### src/rtl/mmio_timer_bank.sv
// Bank of N_CH reload timers on the data bus with a shared prescaler.
// Per-channel enable/irq_en/status/one_shot; pending bits merge into irqout.
module mmio_timer_bank #(
  parameter int          N_CH     = 2,
  parameter int          WIDTH    = 32,
  parameter int          PRESCALE = 1,
  parameter logic [31:0] BASE     = 32'h4000_0000
) (
  input  logic            clk,
  input  logic            reset,
  input  logic            rd,
  input  logic            wr,
  input  logic [31:0]     addr,
  input  logic [31:0]     wdata,
  output logic [31:0]     rdata,
  output logic            en,
  output logic [N_CH-1:0] irq_vec,
  output logic            irqout
);

  localparam int PW = 17;

  logic [WIDTH-1:0] th_q [N_CH];
  logic [WIDTH-1:0] th_d [N_CH];
  logic [WIDTH-1:0] tl_q [N_CH];
  logic [WIDTH-1:0] tl_d [N_CH];
  logic [N_CH-1:0]  ena_q, ena_d;
  logic [N_CH-1:0]  ie_q, ie_d;
  logic [N_CH-1:0]  st_q, st_d;
  logic [N_CH-1:0]  os_q, os_d;
  logic [PW-1:0]    pre_q, pre_d;

  logic [29:0] woff;
  logic [2:0]  ch_sel;
  logic [1:0]  reg_sel;
  logic        ch_hit;
  logic        pend_hit;
  logic        tick;
  logic        unused_bits;

  assign unused_bits = ^{addr[1:0], wdata};

  // Word offset from BASE; channel blocks are 4 words, last word is a hole.
  always_comb begin
    woff     = addr[31:2] - BASE[31:2];
    ch_sel   = woff[4:2];
    reg_sel  = woff[1:0];
    ch_hit   = (woff[29:2] < 28'(N_CH)) && (reg_sel != 2'd3);
    pend_hit = (woff == 30'h40);
  end

  assign en      = ch_hit | pend_hit;
  assign irq_vec = st_q & ie_q;
  assign irqout  = |irq_vec;

  always_comb begin
    logic sel;
    logic ov;
    logic w1c;
    sel   = 1'b0;
    ov    = 1'b0;
    w1c   = 1'b0;
    tick  = (|ena_q) && (pre_q == PW'(PRESCALE - 1));
    pre_d = (!(|ena_q) || tick) ? '0 : pre_q + 1'b1;
    ena_d = ena_q;
    ie_d  = ie_q;
    os_d  = os_q;
    st_d  = st_q;
    for (int c = 0; c < N_CH; c++) begin
      th_d[c] = th_q[c];
      tl_d[c] = tl_q[c];
      sel = ch_hit && (ch_sel == 3'(c));
      ov  = tick && ena_q[c] && (&tl_q[c]);
      w1c = (wr && pend_hit && wdata[c])
          | (wr && sel && reg_sel == 2'd2 && wdata[2]);
      if (tick && ena_q[c])
        tl_d[c] = ov ? th_q[c] : tl_q[c] + 1'b1;
      if (ov && os_q[c])
        ena_d[c] = 1'b0;
      // A hardware set always survives a same-edge clear.
      st_d[c] = ov | (st_q[c] & ~w1c);
      if (wr && sel) begin
        unique case (1'b1)
          reg_sel == 2'd0: th_d[c] = wdata[WIDTH-1:0];
          reg_sel == 2'd1: tl_d[c] = wdata[WIDTH-1:0];
          default: begin
            ena_d[c] = wdata[0];
            ie_d[c]  = wdata[1];
            os_d[c]  = wdata[3];
          end
        endcase
      end
    end
  end

  always_comb begin
    logic [31:0] rsel;
    rsel = '0;
    for (int c = 0; c < N_CH; c++) begin
      if (ch_hit && ch_sel == 3'(c)) begin
        unique case (1'b1)
          reg_sel == 2'd0: rsel = 32'(th_q[c]);
          reg_sel == 2'd1: rsel = 32'(tl_q[c]);
          default:
            rsel = {28'b0, os_q[c], st_q[c], ie_q[c], ena_q[c]};
        endcase
      end
    end
    if (pend_hit)
      rsel = 32'(irq_vec);
    rdata = (rd && en) ? rsel : '0;
  end

  always_ff @(posedge clk or negedge reset) begin
    if (!reset) begin
      for (int c = 0; c < N_CH; c++) begin
        th_q[c] <= '0;
        tl_q[c] <= '0;
      end
      ena_q <= '0;
      ie_q  <= '0;
      st_q  <= '0;
      os_q  <= '0;
      pre_q <= '0;
    end else begin
      for (int c = 0; c < N_CH; c++) begin
        th_q[c] <= th_d[c];
        tl_q[c] <= tl_d[c];
      end
      ena_q <= ena_d;
      ie_q  <= ie_d;
      st_q  <= st_d;
      os_q  <= os_d;
      pre_q <= pre_d;
    end
  end

endmodule

### config.mk
export PLATFORM = ihp-sg13g2
export DESIGN_NAME = mmio_timer_bank
export DESIGN_NICKNAME = d
export VERILOG_FILES = /design/src/rtl/mmio_timer_bank.sv
export SDC_FILE = /design/constraint.sdc
export NUM_CORES = 1
export LEC_CHECK = 0
export BUFFER_PORTS_ARGS = -buffer_cell sg13g2_buf_2
export CAP_MARGIN = 30
export CORE_ASPECT_RATIO = 0.7
export CORE_MARGIN = 25
export CORE_UTILIZATION = 45
export DETAILED_ROUTE_END_ITERATION = 8
export GPL_ROUTABILITY_DRIVEN = 0
export PLACE_DENSITY = 0.64
export RECOVER_POWER = 25
export SLEW_MARGIN = 20
export SYNTH_ARGS = -nofsm -noshare
export SYNTH_HDL_FRONTEND = slang
export SYNTH_SLANG_ARGS = --single-unit
### constraint.sdc
create_clock -name clk -period 2.6 [get_ports clk]
set_input_delay 0.26 -clock clk [delete_from_list [all_inputs] [get_ports clk]]
set_output_delay 0.26 -clock clk [all_outputs]
set_load 0.02 [all_outputs]
==> out/qor.json, run 1 <==
{
  "yosys.cell_types.count": 31,
  "diodes": 0,
  "ys_seq_elements": 153,
  "cp_max_fo": 8,
  "most_frequent_standard_cell_in_the_layout_excluding_fill_and_tap_cells": "dfrbpq_1",
  "core-area_um2": 35100,
  "fmax_mhz": 465,
  "number_of_global_route_vias_before_repair": 7880,
  "cts_tree": "built",
  "vdd.ir_drop.worst_v": 0.00393,
  "grt_max_degree": 17,
  "worst_setup_path_start_kind": "primary input",
  "place.detailed.hpwl_um": 29200,
  "finish.net_count": 1175,
  "status": "finished with violations",
  "leakage_nw": 1130,
  "worst_r2r_startpoint": "pre_q[13]$_DFF_PN0_",
  "viasPerCell": 6.77,
  "wl_metal2_um": 18700,
  "violated_checks": "fanout limit",
  "worstPathBufferInverterCount": 4,
  "setup-tns-final_ps": 0,
  "cells_resized_by_post_cts_repair": 0,
  "die_area_um2": 58000,
  "routed_wl_um": 37500,
  "io_port_bufs": 101,
  "final.min_clock_period_ps": 2150,
  "synthesis.nets": 1002,
  "synth-warning-count": 1,
  "drv_fanout": 1,
  "inserted_clock_buffers": 49,
  "layout.filler_cells": 1942,
  "max_slew.worst_pin.slew_ps": 490,
  "cts.clk_slew.worst_paths_ps": 20,
  "clock-sinks": 153,
  "crit-reg2reg-capture": "tl_q[45]$_DFF_PN0_",
  "worst_hold_path.endpoint": "tl_q[14]$_DFF_PN0_",
  "dominantRegCellSynth": "dfrbpq_1",
  "synth_top_area_cell": "dfrbpq_1",
  "timing.slew.headroom_pct": 80.5,
  "netlist_area_um2": 16300,
  "seq_area_um2": 7500,
  "hold_violations": 0,
  "drt_iter0_markers": 330,
  "synth_area_per_cell_um2": 17.4,
  "logic_depth_of_the_worst_path_buffers_included": 9,
  "min-delay-path-class": "primary input to flip-flop",
  "cts_setup_buffers": 0,
  "placement.setup.worst_slack_ps": 406,
  "critical_path_class": "primary input to primary output",
  "rows": 41,
  "setup_slack_of_the_critical_path_after_layout_ps": 449,
  "postSynthCellCount": 934,
  "synth_largest_type_area_fraction_pct": 46.1,
  "drt_drc_violations_left": 0,
  "multiInputGateArea_um2": 7880,
  "critical_path.cell_chain": "buf_2 > nor4_1 > nand4_1 > or2_1 > nor4_1 > buf_1 > buf_1 > and2_1 > buf_2",
  "hold_crit_depth": 3,
  "antenna_violating_nets_post_route": 0,
  "fin_crit_sh_pct": 82.7,
  "worstSetupEndpointType": "primary output",
  "skew_ps": 8.03,
  "antenna_found_initial": 0,
  "critical_path_arrival_ps": 1890,
  "cts_root_buffer": "buf_8",
  "setup_violators_final": 0,
  "metal3WireLength_um": 18100,
  "setup.reg_to_reg.worst_slack_ps": 480,
  "portion_of_the_post_synthesis_area_used_by_sequential_elements_pct": 46.1,
  "layout.cells.most_common_list": "dfrbpq_1, buf_2, buf_1",
  "area_growth_syn_to_layout_pct": 16.2,
  "drt_pre_antenna_iters": 5,
  "initial_utilization_pct": 46.3,
  "die_h_um": 209,
  "critPathSlowestCell": "nand4_1",
  "die-width_um": 277,
  "tap-cell-count": 0,
  "wl_metal4_um": 715,
  "cell_family_with_the_largest_share_of_critical_path_delay": "simple AND/OR/NAND/NOR gates",
  "grt.overflow.total": 0,
  "final_layout_size_suffix_gt1_share_pct": 15.8,
  "grt_first_pass_wirelength_um": 57000,
  "synth_area_leaders": "dfrbpq_1, mux2_1, mux4_1, a21oi_1, buf_1",
  "r2r_cells": 8,
  "clk-insertion-delay-late_ps": 370,
  "grt_setup_unrepaired": "no",
  "avgRoutedWirePerCell_um": 33.7,
  "worst-endpoint-required_ps": 2340,
  "finalMaxSlewViolations": 0,
  "worstHoldStart": "wdata[14]",
  "ctsHtreeMaxLevel": 5,
  "slowest_delay_ps": 310,
  "max_cap_viol_count": 0,
  "powerDensity_nw_per_um2": 314,
  "clockBufferDepth": 3,
  "io_pins": 104,
  "hold_fix_buffers_at_cts": 0,
  "detailroute.via_count": 7527,
  "uppermost_layer_routed": "Metal4",
  "grt_util_all_layers_pct": 8.45
}
Yosys cell counts (9+ instances only):
library cell,instances
a21o_1,12
a21oi_1,74
a22oi_1,34
and2_1,38
and3_1,16
and4_1,14
buf_1,75
dfrbpq_1,153
inv_1,45
mux2_1,63
mux4_1,28
nand2_1,75
nand3_1,28
nand4_1,22
nor2_1,44
nor2b_1,9
nor3_1,28
nor4_1,22
nor4_2,9
o21ai_1,48
or2_1,10
xnor2_1,21
xor2_1,34
sequential cells by signal (all words and copies together), names as in the netlist:
register and count:
ie_q 2, os_q 2, st_q 2, ena_q 2, pre_q 17, tl_q 64
th_q 64
layer usage:
metal / track usage (%) / vias up
Metal2: 19.3 / 3566
Metal5: 0 / -
Metal1: - / 3824
Metal4: 0 / 0
Metal3: 14.9 / 137
per-stage QoR:
step | area [um^2] | std cells | hold WS [ps] | util [%] | total power [mW]
2_1_floorplan | 16300 | 934 | 271 | - | 3.19
3_3_place_gp | 17400 | 1056 | 286 | 49.5 | 3.29
3_5_place_dp | 17400 | 1056 | 289 | 49.5 | 3.29
4_1_cts | 18900 | 1112 | 41.7 | 53.9 | 5.94
5_1_grt | 18900 | 1112 | 46.1 | 53.8 | 6.06
6_report | 18900 | 1112 | 60.7 | 53.8 | 5.94
how the worst max path moves through the flow:
stage / start / end / slack [ps]
after floorplan: addr[23] / rdata[11] / 890
after global routing: addr[17] / rdata[10] / 320
after detailed placement: addr[9] / tl_q[30]$_DFF_PN0_ / 410
final: addr[9] / rdata[28] / 450
after CTS: addr[9] / rdata[28] / 430
after global placement: addr[9] / tl_q[30]$_DFF_PN0_ / 410
where the power goes:
part / switching [mW] / total [mW] / internal, mW
sequential: 0.0000114 / 3.08 / 3.08
combinational: 0.0992 / 0.180 / 0.0809
clock: 0.848 / 2.68 / 1.83
cell families after synthesis:
family / after synthesis / synth area share (%)
buffers and inverters: 130 / 5.51
XOR/XNOR: 55 / 4.91
AND/OR/NAND/NOR: 331 / 19.4
flip-flops: 153 / 46.1
AO/OA/AOI/OAI: 174 / 10.5
multiplexers: 91 / 13.6
worst reg2reg max path: cells and delay by family (launching register included):
family                 cells  stage delay (ps)
AO/OA/AOI/OAI              2              220
AND/OR/NAND/NOR            3              910
flip-flops                 1              220
buffers and inverters      3              650
cell type report:
cell class | count | share of cell area (%)
Clock buffer | 49 | 7.96
Clock inverter | 7 | 0.202
Inverter | 45 | 1.30
Timing Repair Buffer | 207 | 9.23
Multi-Input combinational cell | 651 | 41.7
Sequential cell | 153 | 39.6
(Power assumes the default switching activity.)
==> run 2, diff against run 1 <==
--- a/config.mk
+++ b/config.mk
@@ -12,7 +12,7 @@
 export CORE_UTILIZATION = 45
 export DETAILED_ROUTE_END_ITERATION = 8
 export GPL_ROUTABILITY_DRIVEN = 0
-export PLACE_DENSITY = 0.64
+export PLACE_DENSITY = 0.66
 export RECOVER_POWER = 25
 export SLEW_MARGIN = 20
 export SYNTH_ARGS = -nofsm -noshare
==> constraint.sdc (replaced) <==
create_clock -name clk -period 1.74 [get_ports clk]
set_input_delay 0.174 -clock clk [delete_from_list [all_inputs] [get_ports clk]]
set_output_delay 0.174 -clock clk [all_outputs]
set_load 0.02 [all_outputs]
==> run 2 against run 1 <==
  * The run still ends with fanout limit unresolved
  * Global-route usage rose by 0.36 points
  * Register-to-register slack got worse by 360 ps
  * Via count rose by 4.2%
  * Clock-buffer cell count did not move
  * Combinational power rose by 73%
  * Non-clock buffer count rose by 102
  * Critical path type unchanged
  * Largest cell class unchanged
==> out/qor.json, run 2 (same netlist as run 1, synthesis figures left out) <==
{
  "ctsHtreeMaxLevel": {"value": 5, "change": "unchanged"},
  "viasPerCell": {"value": 6.46, "change": "-4.5%"},
  "cell_family_with_the_largest_share_of_critical_path_delay": "simple AND/OR/NAND/NOR gates",
  "rows": {"value": 41, "change": "unchanged"},
  "final_layout_size_suffix_gt1_share": {"value": 18.1, "unit": "%", "change": "+2.3 points"},
  "drt_iter0_markers": {"value": 433, "change": "+31%"},
  "critical_path_class": "primary input to primary output",
  "hold_violations": {"value": 0, "change": "unchanged"},
  "diodes": {"value": 0, "change": "unchanged"},
  "clock-sinks": {"value": 153, "change": "unchanged"},
  "grt.overflow.total": {"value": 0, "change": "unchanged"},
  "seq_power_share": {"value": 51.7, "unit": "%", "change": "-0.2 points"},
  "routed_wl": {"value": 39000, "unit": "um", "change": "+4.1%"},
  "crit_path_frequent_cell": "buf_2",
  "worst_setup_path_start_kind": "primary input",
  "vdd.ir_drop.worst": {"value": 0.00453, "unit": "V", "change": "+15%"},
  "detailroute.via_count": {"value": 7845, "change": "+4.2%"},
  "critical_path_arrival": {"value": 1450, "unit": "ps", "change": "-440 ps"},
  "sw_frac_of_total": {"value": 15.8, "unit": "%", "change": "-0.17 points"},
  "finish.net_count": {"value": 1277, "change": "+8.7%"},
  "io_port_bufs": {"value": 101, "change": "unchanged"},
  "cts_root_buffer": "buf_8",
  "cts_tree": "built",
  "layout_top_registers": "th_q (64), tl_q (64), pre_q (17)",
  "grt_max_degree": {"value": 17, "change": "unchanged"},
  "finalMaxSlewViolations": {"value": 0, "change": "unchanged"},
  "clockBufferDepth": {"value": 3, "change": "unchanged"},
  "status": "finished with violations",
  "power_switching": {"value": 1.40, "unit": "mW", "change": "+48%"},
  "final_core_utilization": {"value": 57.3, "unit": "%", "change": "+3.5 points"},
  "layout.filler_cells": {"value": 1858, "change": "-4.3%"},
  "area_growth_syn_to_layout_pct": 23.8,
  "min-delay-path-class": "primary input to flip-flop",
  "die-width": {"value": 277, "unit": "um", "change": "unchanged"},
  "antenna_found_initial": {"value": 0, "change": "unchanged"},
  "worstPathBufferInverterCount": {"value": 5, "change": "+1"},
  "placement.setup.worst_slack": {"value": 7.31, "unit": "ps", "change": "-399 ps"},
  "clock_power_share": {"value": 44.8, "unit": "%", "change": "-0.3 points"},
  "die_area": {"value": 58000, "unit": "um^2", "change": "unchanged"},
  "powerDensity": {"value": 442, "unit": "nW/um^2", "change": "+41%"},
  "antenna_violating_nets_post_route": {"value": 0, "change": "unchanged"},
  "critPathSlowestCell": "nand4_1",
  "place.detailed.hpwl": {"value": 30500, "unit": "um", "change": "+4.3%"},
  "inserted_clock_buffers": {"value": 49, "change": "unchanged"},
  "initial_utilization": {"value": 46.3, "unit": "%", "change": "unchanged"},
  "setup_violators_final": {"value": 0, "change": "unchanged"},
  "final.min_clock_period_ps": 1620,
  "avgRoutedWirePerCell": {"value": 32.2, "unit": "um", "change": "-4.7%"},
  "layout.cells.most_common_list": "dfrbpq_1, buf_2, buf_1",
  "worst-endpoint-required": {"value": 1570, "unit": "ps", "change": "-770 ps"},
  "max_slew.worst_pin.slew": {"value": 361, "unit": "ps", "change": "-129 ps"},
  "tap-cell-count": {"value": 0, "change": "unchanged"},
  "worst_hold_slack": {"value": 19.2, "unit": "ps", "change": "-41.5 ps"},
  "worstSetupEndpointType": "primary output",
  "die_h": {"value": 209, "unit": "um", "change": "unchanged"},
  "power.share.combinational": {"value": 3.5, "unit": "%", "change": "+0.5 points"},
  "drt_pre_antenna_iters": {"value": 5, "change": "unchanged"},
  "setup_slack_of_the_critical_path_after_layout": {"value": 119, "unit": "ps", "change": "-330 ps"},
  "slowest_delay": {"value": 170, "unit": "ps", "change": "-140 ps"},
  "dpl_cell_area": {"value": 18100, "unit": "um^2", "change": "+4.2%"},
  "clk-insertion-delay-late": {"value": 370, "unit": "ps", "change": "about the same"},
  "drv_fanout": {"value": 1, "change": "unchanged"},
  "core-area": {"value": 35100, "unit": "um^2", "change": "unchanged"},
  "skew": {"value": 5.68, "unit": "ps", "change": "-2.35 ps"},
  "final_design_area_no_fill": {"value": 20100, "unit": "um^2", "change": "+6.5%"},
  "fmax_mhz": 617,
  "setup.reg_to_reg.worst_slack": {"value": 120, "unit": "ps", "change": "-360 ps"},
  "drt_drc_violations_left": {"value": 0, "change": "unchanged"},
  "leakage": {"value": 1080, "unit": "nW", "change": "-4.5%"},
  "cts.clk_slew.worst_paths": {"value": 30, "unit": "ps", "change": "about the same"},
  "timing.slew.headroom": {"value": 85.6, "unit": "%", "change": "+5.1 points"},
  "most_frequent_standard_cell_in_the_layout_excluding_fill_and_tap_cells": "dfrbpq_1",
  "fin_crit_sh_pct": 93.2,
  "number_of_global_route_vias_before_repair": {"value": 8194, "change": "+4.0%"},
  "violated_checks": "fanout limit",
  "power.internal": {"value": 7.49, "unit": "mW", "change": "+50%"},
  "max_cap_viol_count": {"value": 0, "change": "unchanged"},
  "cp_max_fo": {"value": 4, "change": "-4"},
  "io_pins": {"value": 104, "change": "unchanged"},
  "grt_util_all_layers": {"value": 8.81, "unit": "%", "change": "+0.36 points"},
  "grt_first_pass_wirelength": {"value": 59500, "unit": "um", "change": "+4.5%"},
  "critical_path.cell_chain": "buf_2 > nor4_1 > nand4_1 > or2_1 > nor4_2 > buf_2 > buf_1 > buf_4 > and2_1 > buf_2"
}
[run 2: cell types whose count changed in the layout (fill, tap and decap cells not counted)]
cell	delta
and4_2	+1
nor3_2	+1
nor2_1	-1
buf_8	+7
buf_4	+10
nor3_1	-1
nor2_2	+1
and4_1	-1
nor4_1	-4
dlygate4sd3_1	+23
buf_1	+42
nor4_2	+4
buf_2	+20
[run 2: final timing paths]
kind / from / endpoint / cells after the start
worst max-delay path: addr[9] / rdata[6] / 10
worst min-delay path: wdata[13] / th_q[13]$_DFFE_PN0P_ / 2
worst max register to register: tl_q[36]$_DFF_PN0_ / tl_q[56]$_DFF_PN0_ / 6
worst min register to register: th_q[53]$_DFFE_PN0P_ / th_q[53]$_DFFE_PN0P_ / 2
max in group asynchronous: reset / tl_q[28]$_DFF_PN0_ / 4
min in group asynchronous: reset / st_q[1]$_DFF_PN0_ / 1
[run 2: power groups by stage]
| stage | logic [mW] | clock network (mW) | registers [mW] |
|---|---|---|---|
| CTS | 0.306 | 3.99 | 4.60 |
| detailed placement | 0.279 | 0 | 4.64 |
| global route | 0.336 | 4.16 | 4.60 |
| finish | 0.312 | 3.98 | 4.60 |
| floorplan | 0.122 | 0 | 4.64 |
| global placement | 0.277 | 0 | 4.64 |
[run 2: stage by stage]
step           TNS (ps)  total power [mW]  cells
3_5_place_dp          0              4.92   1127
2_1_floorplan         0              4.76    934
3_3_place_gp          0              4.92   1127
5_1_grt           -27.6              9.10   1214
6_report              0              8.90   1214
4_1_cts               0              8.89   1203
[run 2: what timing repair did]
item | CTS | global route
endpoints found under the hold margin | 25 | 5
setup buffers | 2 | 6
resized for setup | 0 | 9
gates cloned | 0 | 0
hold buffers | 18 | 5
endpoints found under the setup margin | 8 | 41
pin swaps | 0 | 6
[run 2: routing by layer]
metal / routed length, um / up-vias / global-route usage (%)
Metal2: 19300 / 3620 / 19.7
Metal5: 58 / - / 0
Metal3: 18900 / 181 / 15.8
Metal1: - / 4040 / -
Metal4: 793 / 4 / 0.0950
[run 2: final cells by class]
cell class                 instances  area (um^2)  area share (%)
multi-input combinational        651         7930            39.4
clock buffer                      49         1500            7.47
sequential                       153         7500            37.2
timing repair buffer             309         2920            14.5
clock inverter                     7         38.1           0.189
inverter                          45          245            1.22
==> run 3, diff against run 2 <==
--- a/config.mk
+++ b/config.mk
@@ -8,7 +8,6 @@
 export BUFFER_PORTS_ARGS = -buffer_cell sg13g2_buf_2
 export CAP_MARGIN = 30
 export CORE_ASPECT_RATIO = 0.7
-export CORE_MARGIN = 25
 export CORE_UTILIZATION = 45
 export DETAILED_ROUTE_END_ITERATION = 8
 export GPL_ROUTABILITY_DRIVEN = 0
==> run 3 against run 2 <==
  * The flow still finishes with violations (fanout limit)
  * Die area is 12% lower
  * Wire length is 2.9% lower
  * Design area down 0.70%
  * Hold slack improved by 6.1 ps
  * Critical path type is now flip-flop to flip-flop
  * Critical endpoint is now tl_q[27]$_DFF_PN0_
  * Largest cell class unchanged
==> out/qor.json, run 3 (same netlist as run 1, synthesis figures left out) <==
{
  "finish.net_count": {"value": 1264, "change": "-1.0%"},
  "crit-reg2reg-capture": "tl_q[27]$_DFF_PN0_",
  "finalMaxSlewViolations": {"value": 0, "change": "unchanged"},
  "grt_util_all_layers": {"value": 9.84, "unit": "%", "change": "+1.0 points"},
  "final_design_area_no_fill": {"value": 20000, "unit": "um^2", "change": "-0.70%"},
  "grt_max_degree": {"value": 17, "change": "unchanged"},
  "r2r_cells": {"value": 8, "change": "+2"},
  "worstSetupEndpointType": "flip-flop",
  "fmax": {"value": 605, "unit": "MHz", "change": "-1.9%"},
  "dp.cells": {"value": 1113, "change": "-1.2%"},
  "metal3WireLength": {"value": 18300, "unit": "um", "change": "-3.4%"},
  "drt_pre_antenna_iters": {"value": 4, "change": "-1"},
  "ctsHtreeMaxLevel": {"value": 5, "change": "unchanged"},
  "area_growth_syn_to_layout_pct": 22.9,
  "violated_checks": "fanout limit",
  "multiInputGateArea": {"value": 7900, "unit": "um^2", "change": "-0.43%"},
  "io_port_bufs": {"value": 101, "change": "unchanged"},
  "drt_drc_violations_left": {"value": 0, "change": "unchanged"},
  "uppermost_layer_routed": "Metal4",
  "grt_setup_unrepaired": "no",
  "final.min_clock_period": {"value": 1650, "unit": "ps", "change": "+32.1 ps"},
  "viasPerCell": {"value": 6.53, "change": "+1.1%"},
  "routed_wl": {"value": 37900, "unit": "um", "change": "-2.9%"},
  "place.detailed.hpwl": {"value": 29200, "unit": "um", "change": "-4.2%"},
  "clk-insertion-delay-late": {"value": 370, "unit": "ps", "change": "about the same"},
  "layoutNonFillerInstCount": {"value": 1201, "change": "-1.1%"},
  "cts_tree": "built",
  "layout.filler_cells": {"value": 1860, "change": "+0.11%"},
  "skew": {"value": 6.85, "unit": "ps", "change": "+1.17 ps"},
  "diodes": {"value": 0, "change": "unchanged"},
  "avgRoutedWirePerCell": {"value": 31.6, "unit": "um", "change": "-1.9%"},
  "io_pins": {"value": 104, "change": "unchanged"},
  "powerDensity": {"value": 445, "unit": "nW/um^2", "change": "+0.78%"},
  "rows": {"value": 41, "change": "unchanged"},
  "layout.cells.most_common_list": "dfrbpq_1, buf_2, buf_1",
  "cts.clk_slew.worst_paths": {"value": 30, "unit": "ps", "change": "about the same"},
  "grt.overflow.total": {"value": 0, "change": "unchanged"},
  "inserted_clock_buffers": {"value": 49, "change": "unchanged"},
  "most_frequent_standard_cell_in_the_layout_excluding_fill_and_tap_cells": "dfrbpq_1",
  "fin_crit_sh": {"value": 95.0, "unit": "%", "change": "+1.8 points"},
  "initial_utilization": {"value": 46.3, "unit": "%", "change": "unchanged"},
  "hold_violations": {"value": 0, "change": "unchanged"},
  "timing.slew.headroom": {"value": 82.1, "unit": "%", "change": "-3.5 points"},
  "die_area": {"value": 50900, "unit": "um^2", "change": "-12%"},
  "leakage": {"value": 1080, "unit": "nW", "change": "+0.37%"},
  "antenna_violating_nets_post_route": {"value": 0, "change": "unchanged"},
  "hold_crit_depth": {"value": 3, "change": "+1"},
  "vdd.ir_drop.worst": {"value": 0.00610, "unit": "V", "change": "+35%"},
  "worst-endpoint-required": {"value": 1990, "unit": "ps", "change": "+420 ps"},
  "setup_violators_final": {"value": 0, "change": "unchanged"},
  "critical_path_arrival": {"value": 1900, "unit": "ps", "change": "+450 ps"},
  "dpl_cell_area": {"value": 18000, "unit": "um^2", "change": "-0.70%"},
  "drt_iter0_markers": {"value": 523, "change": "+21%"},
  "die_h": {"value": 194, "unit": "um", "change": "-7.2%"},
  "cp_max_fo": {"value": 8, "change": "+4"},
  "wl_metal4": {"value": 917, "unit": "um", "change": "+16%"},
  "worst_setup_path_start_kind": "flip-flop",
  "setup.reg_to_reg.worst_slack": {"value": 90, "unit": "ps", "change": "-30 ps"},
  "antenna_found_initial": {"value": 0, "change": "unchanged"},
  "max_cap_viol_count": {"value": 0, "change": "unchanged"},
  "grt_first_pass_wirelength": {"value": 57800, "unit": "um", "change": "-2.9%"},
  "status": "finished with violations",
  "max_slew.worst_pin.slew": {"value": 448, "unit": "ps", "change": "+86.6 ps"},
  "seq_area": {"value": 7500, "unit": "um^2", "change": "unchanged"},
  "wl_metal2": {"value": 18700, "unit": "um", "change": "-2.9%"},
  "setup-tns-final": {"value": 0, "unit": "ps", "change": "unchanged"},
  "worst_hold_path.endpoint": "tl_q[42]$_DFF_PN0_",
  "clockBufferDepth": {"value": 3, "change": "unchanged"},
  "worst_r2r_startpoint": "tl_q[2]$_DFF_PN0_",
  "layout_top_registers": "th_q (64), tl_q (64), pre_q (17)",
  "core-area": {"value": 35100, "unit": "um^2", "change": "unchanged"},
  "detailroute.via_count": {"value": 7847, "change": "+0.025%"},
  "final_layout_size_suffix_gt1_share": {"value": 17.4, "unit": "%", "change": "-0.72 points"},
  "worstHoldStart": "wdata[10]",
  "clock-sinks": {"value": 153, "change": "unchanged"},
  "die-width": {"value": 262, "unit": "um", "change": "-5.4%"},
  "tap-cell-count": {"value": 0, "change": "unchanged"},
  "min-delay-path-class": "primary input to flip-flop",
  "cts_root_buffer": "buf_8",
  "drv_fanout": {"value": 1, "change": "unchanged"},
  "number_of_global_route_vias_before_repair": {"value": 8194, "change": "unchanged"},
  "critical_path_class": "flip-flop to flip-flop",
  "worst_hold_slack": {"value": 25.3, "unit": "ps", "change": "+6.14 ps"}
}
==> run 3: cell count changes in the layout (fill, tap and decap cells not counted), sizes merged <==
cell         delta
buf            -17
dlygate4sd3     +4
==> run 3: worst max path at each step <==
stage / from / to / slack, ps / depth (start not counted)
after floorplan: addr[23] / rdata[11] / 200 / 9
after global placement: tl_q[18]$_DFF_PN0_ / tl_q[23]$_DFF_PN0_ / 50 / 7
final: tl_q[2]$_DFF_PN0_ / tl_q[27]$_DFF_PN0_ / 90 / 8
after detailed placement: addr[23] / tl_q[8]$_DFF_PN0_ / 20 / 11
after CTS: addr[23] / rdata[22] / 30 / 9
after global routing: addr[18] / rdata[0] / 2 / 10
==> run 3: per-layer routing <==
| metal | track usage (%) | vias up |
|---|---|---|
| Metal2 | 22.8 | 3663 |
| Metal1 | - | 4007 |
| Metal4 | 0 | 0 |
| Metal5 | 0 | - |
| Metal3 | 17.1 | 177 |
==> run 3: layout make-up <==
type                       count  share of cell area [%]
timing repair buffer         296                    14.1
multi-input combinational    651                    39.5
clock buffer                  49                    7.52
sequential                   153                    37.5
inverter                      45                    1.23
clock inverter                 7                   0.191
==> run 3: critical path, cell delays in order (launching register included) <==
cell	delay [ps]
dfrbpq_1	210
and4_1	280
nand3_1	140
buf_1	170
nor4_1	230
buf_1	190
nand3_1	110
a22oi_1	100
a21oi_1	90
==> run 3: where the power goes <==
group | switching, mW | internal (mW)
Clock | 1.25 | 2.74
Sequential | 0.0000180 | 4.60
Combinational | 0.158 | 0.156
==> run 3: through the flow <==
| stage | worst slack (ps) | total power [mW] | util [%] |
|---|---|---|---|
| 6_report | 86.6 | 8.90 | 56.9 |
| 3_5_place_dp | 23.0 | 4.92 | 51.2 |
| 3_3_place_gp | 54.7 | 4.92 | 51.2 |
| 2_1_floorplan | 201 | 4.76 | - |
| 4_1_cts | 29.9 | 8.92 | 56.8 |
| 5_1_grt | 1.85 | 9.10 | 56.9 |
==> run 3: timing repair <==
action	in CTS	in global routing
gates resized for setup	0	5
setup buffers	3	2
cloned	0	0
hold buffers	24	3
pin swaps	1	4
endpoints found under the setup margin	2	46
endpoints found under the hold margin	48	3
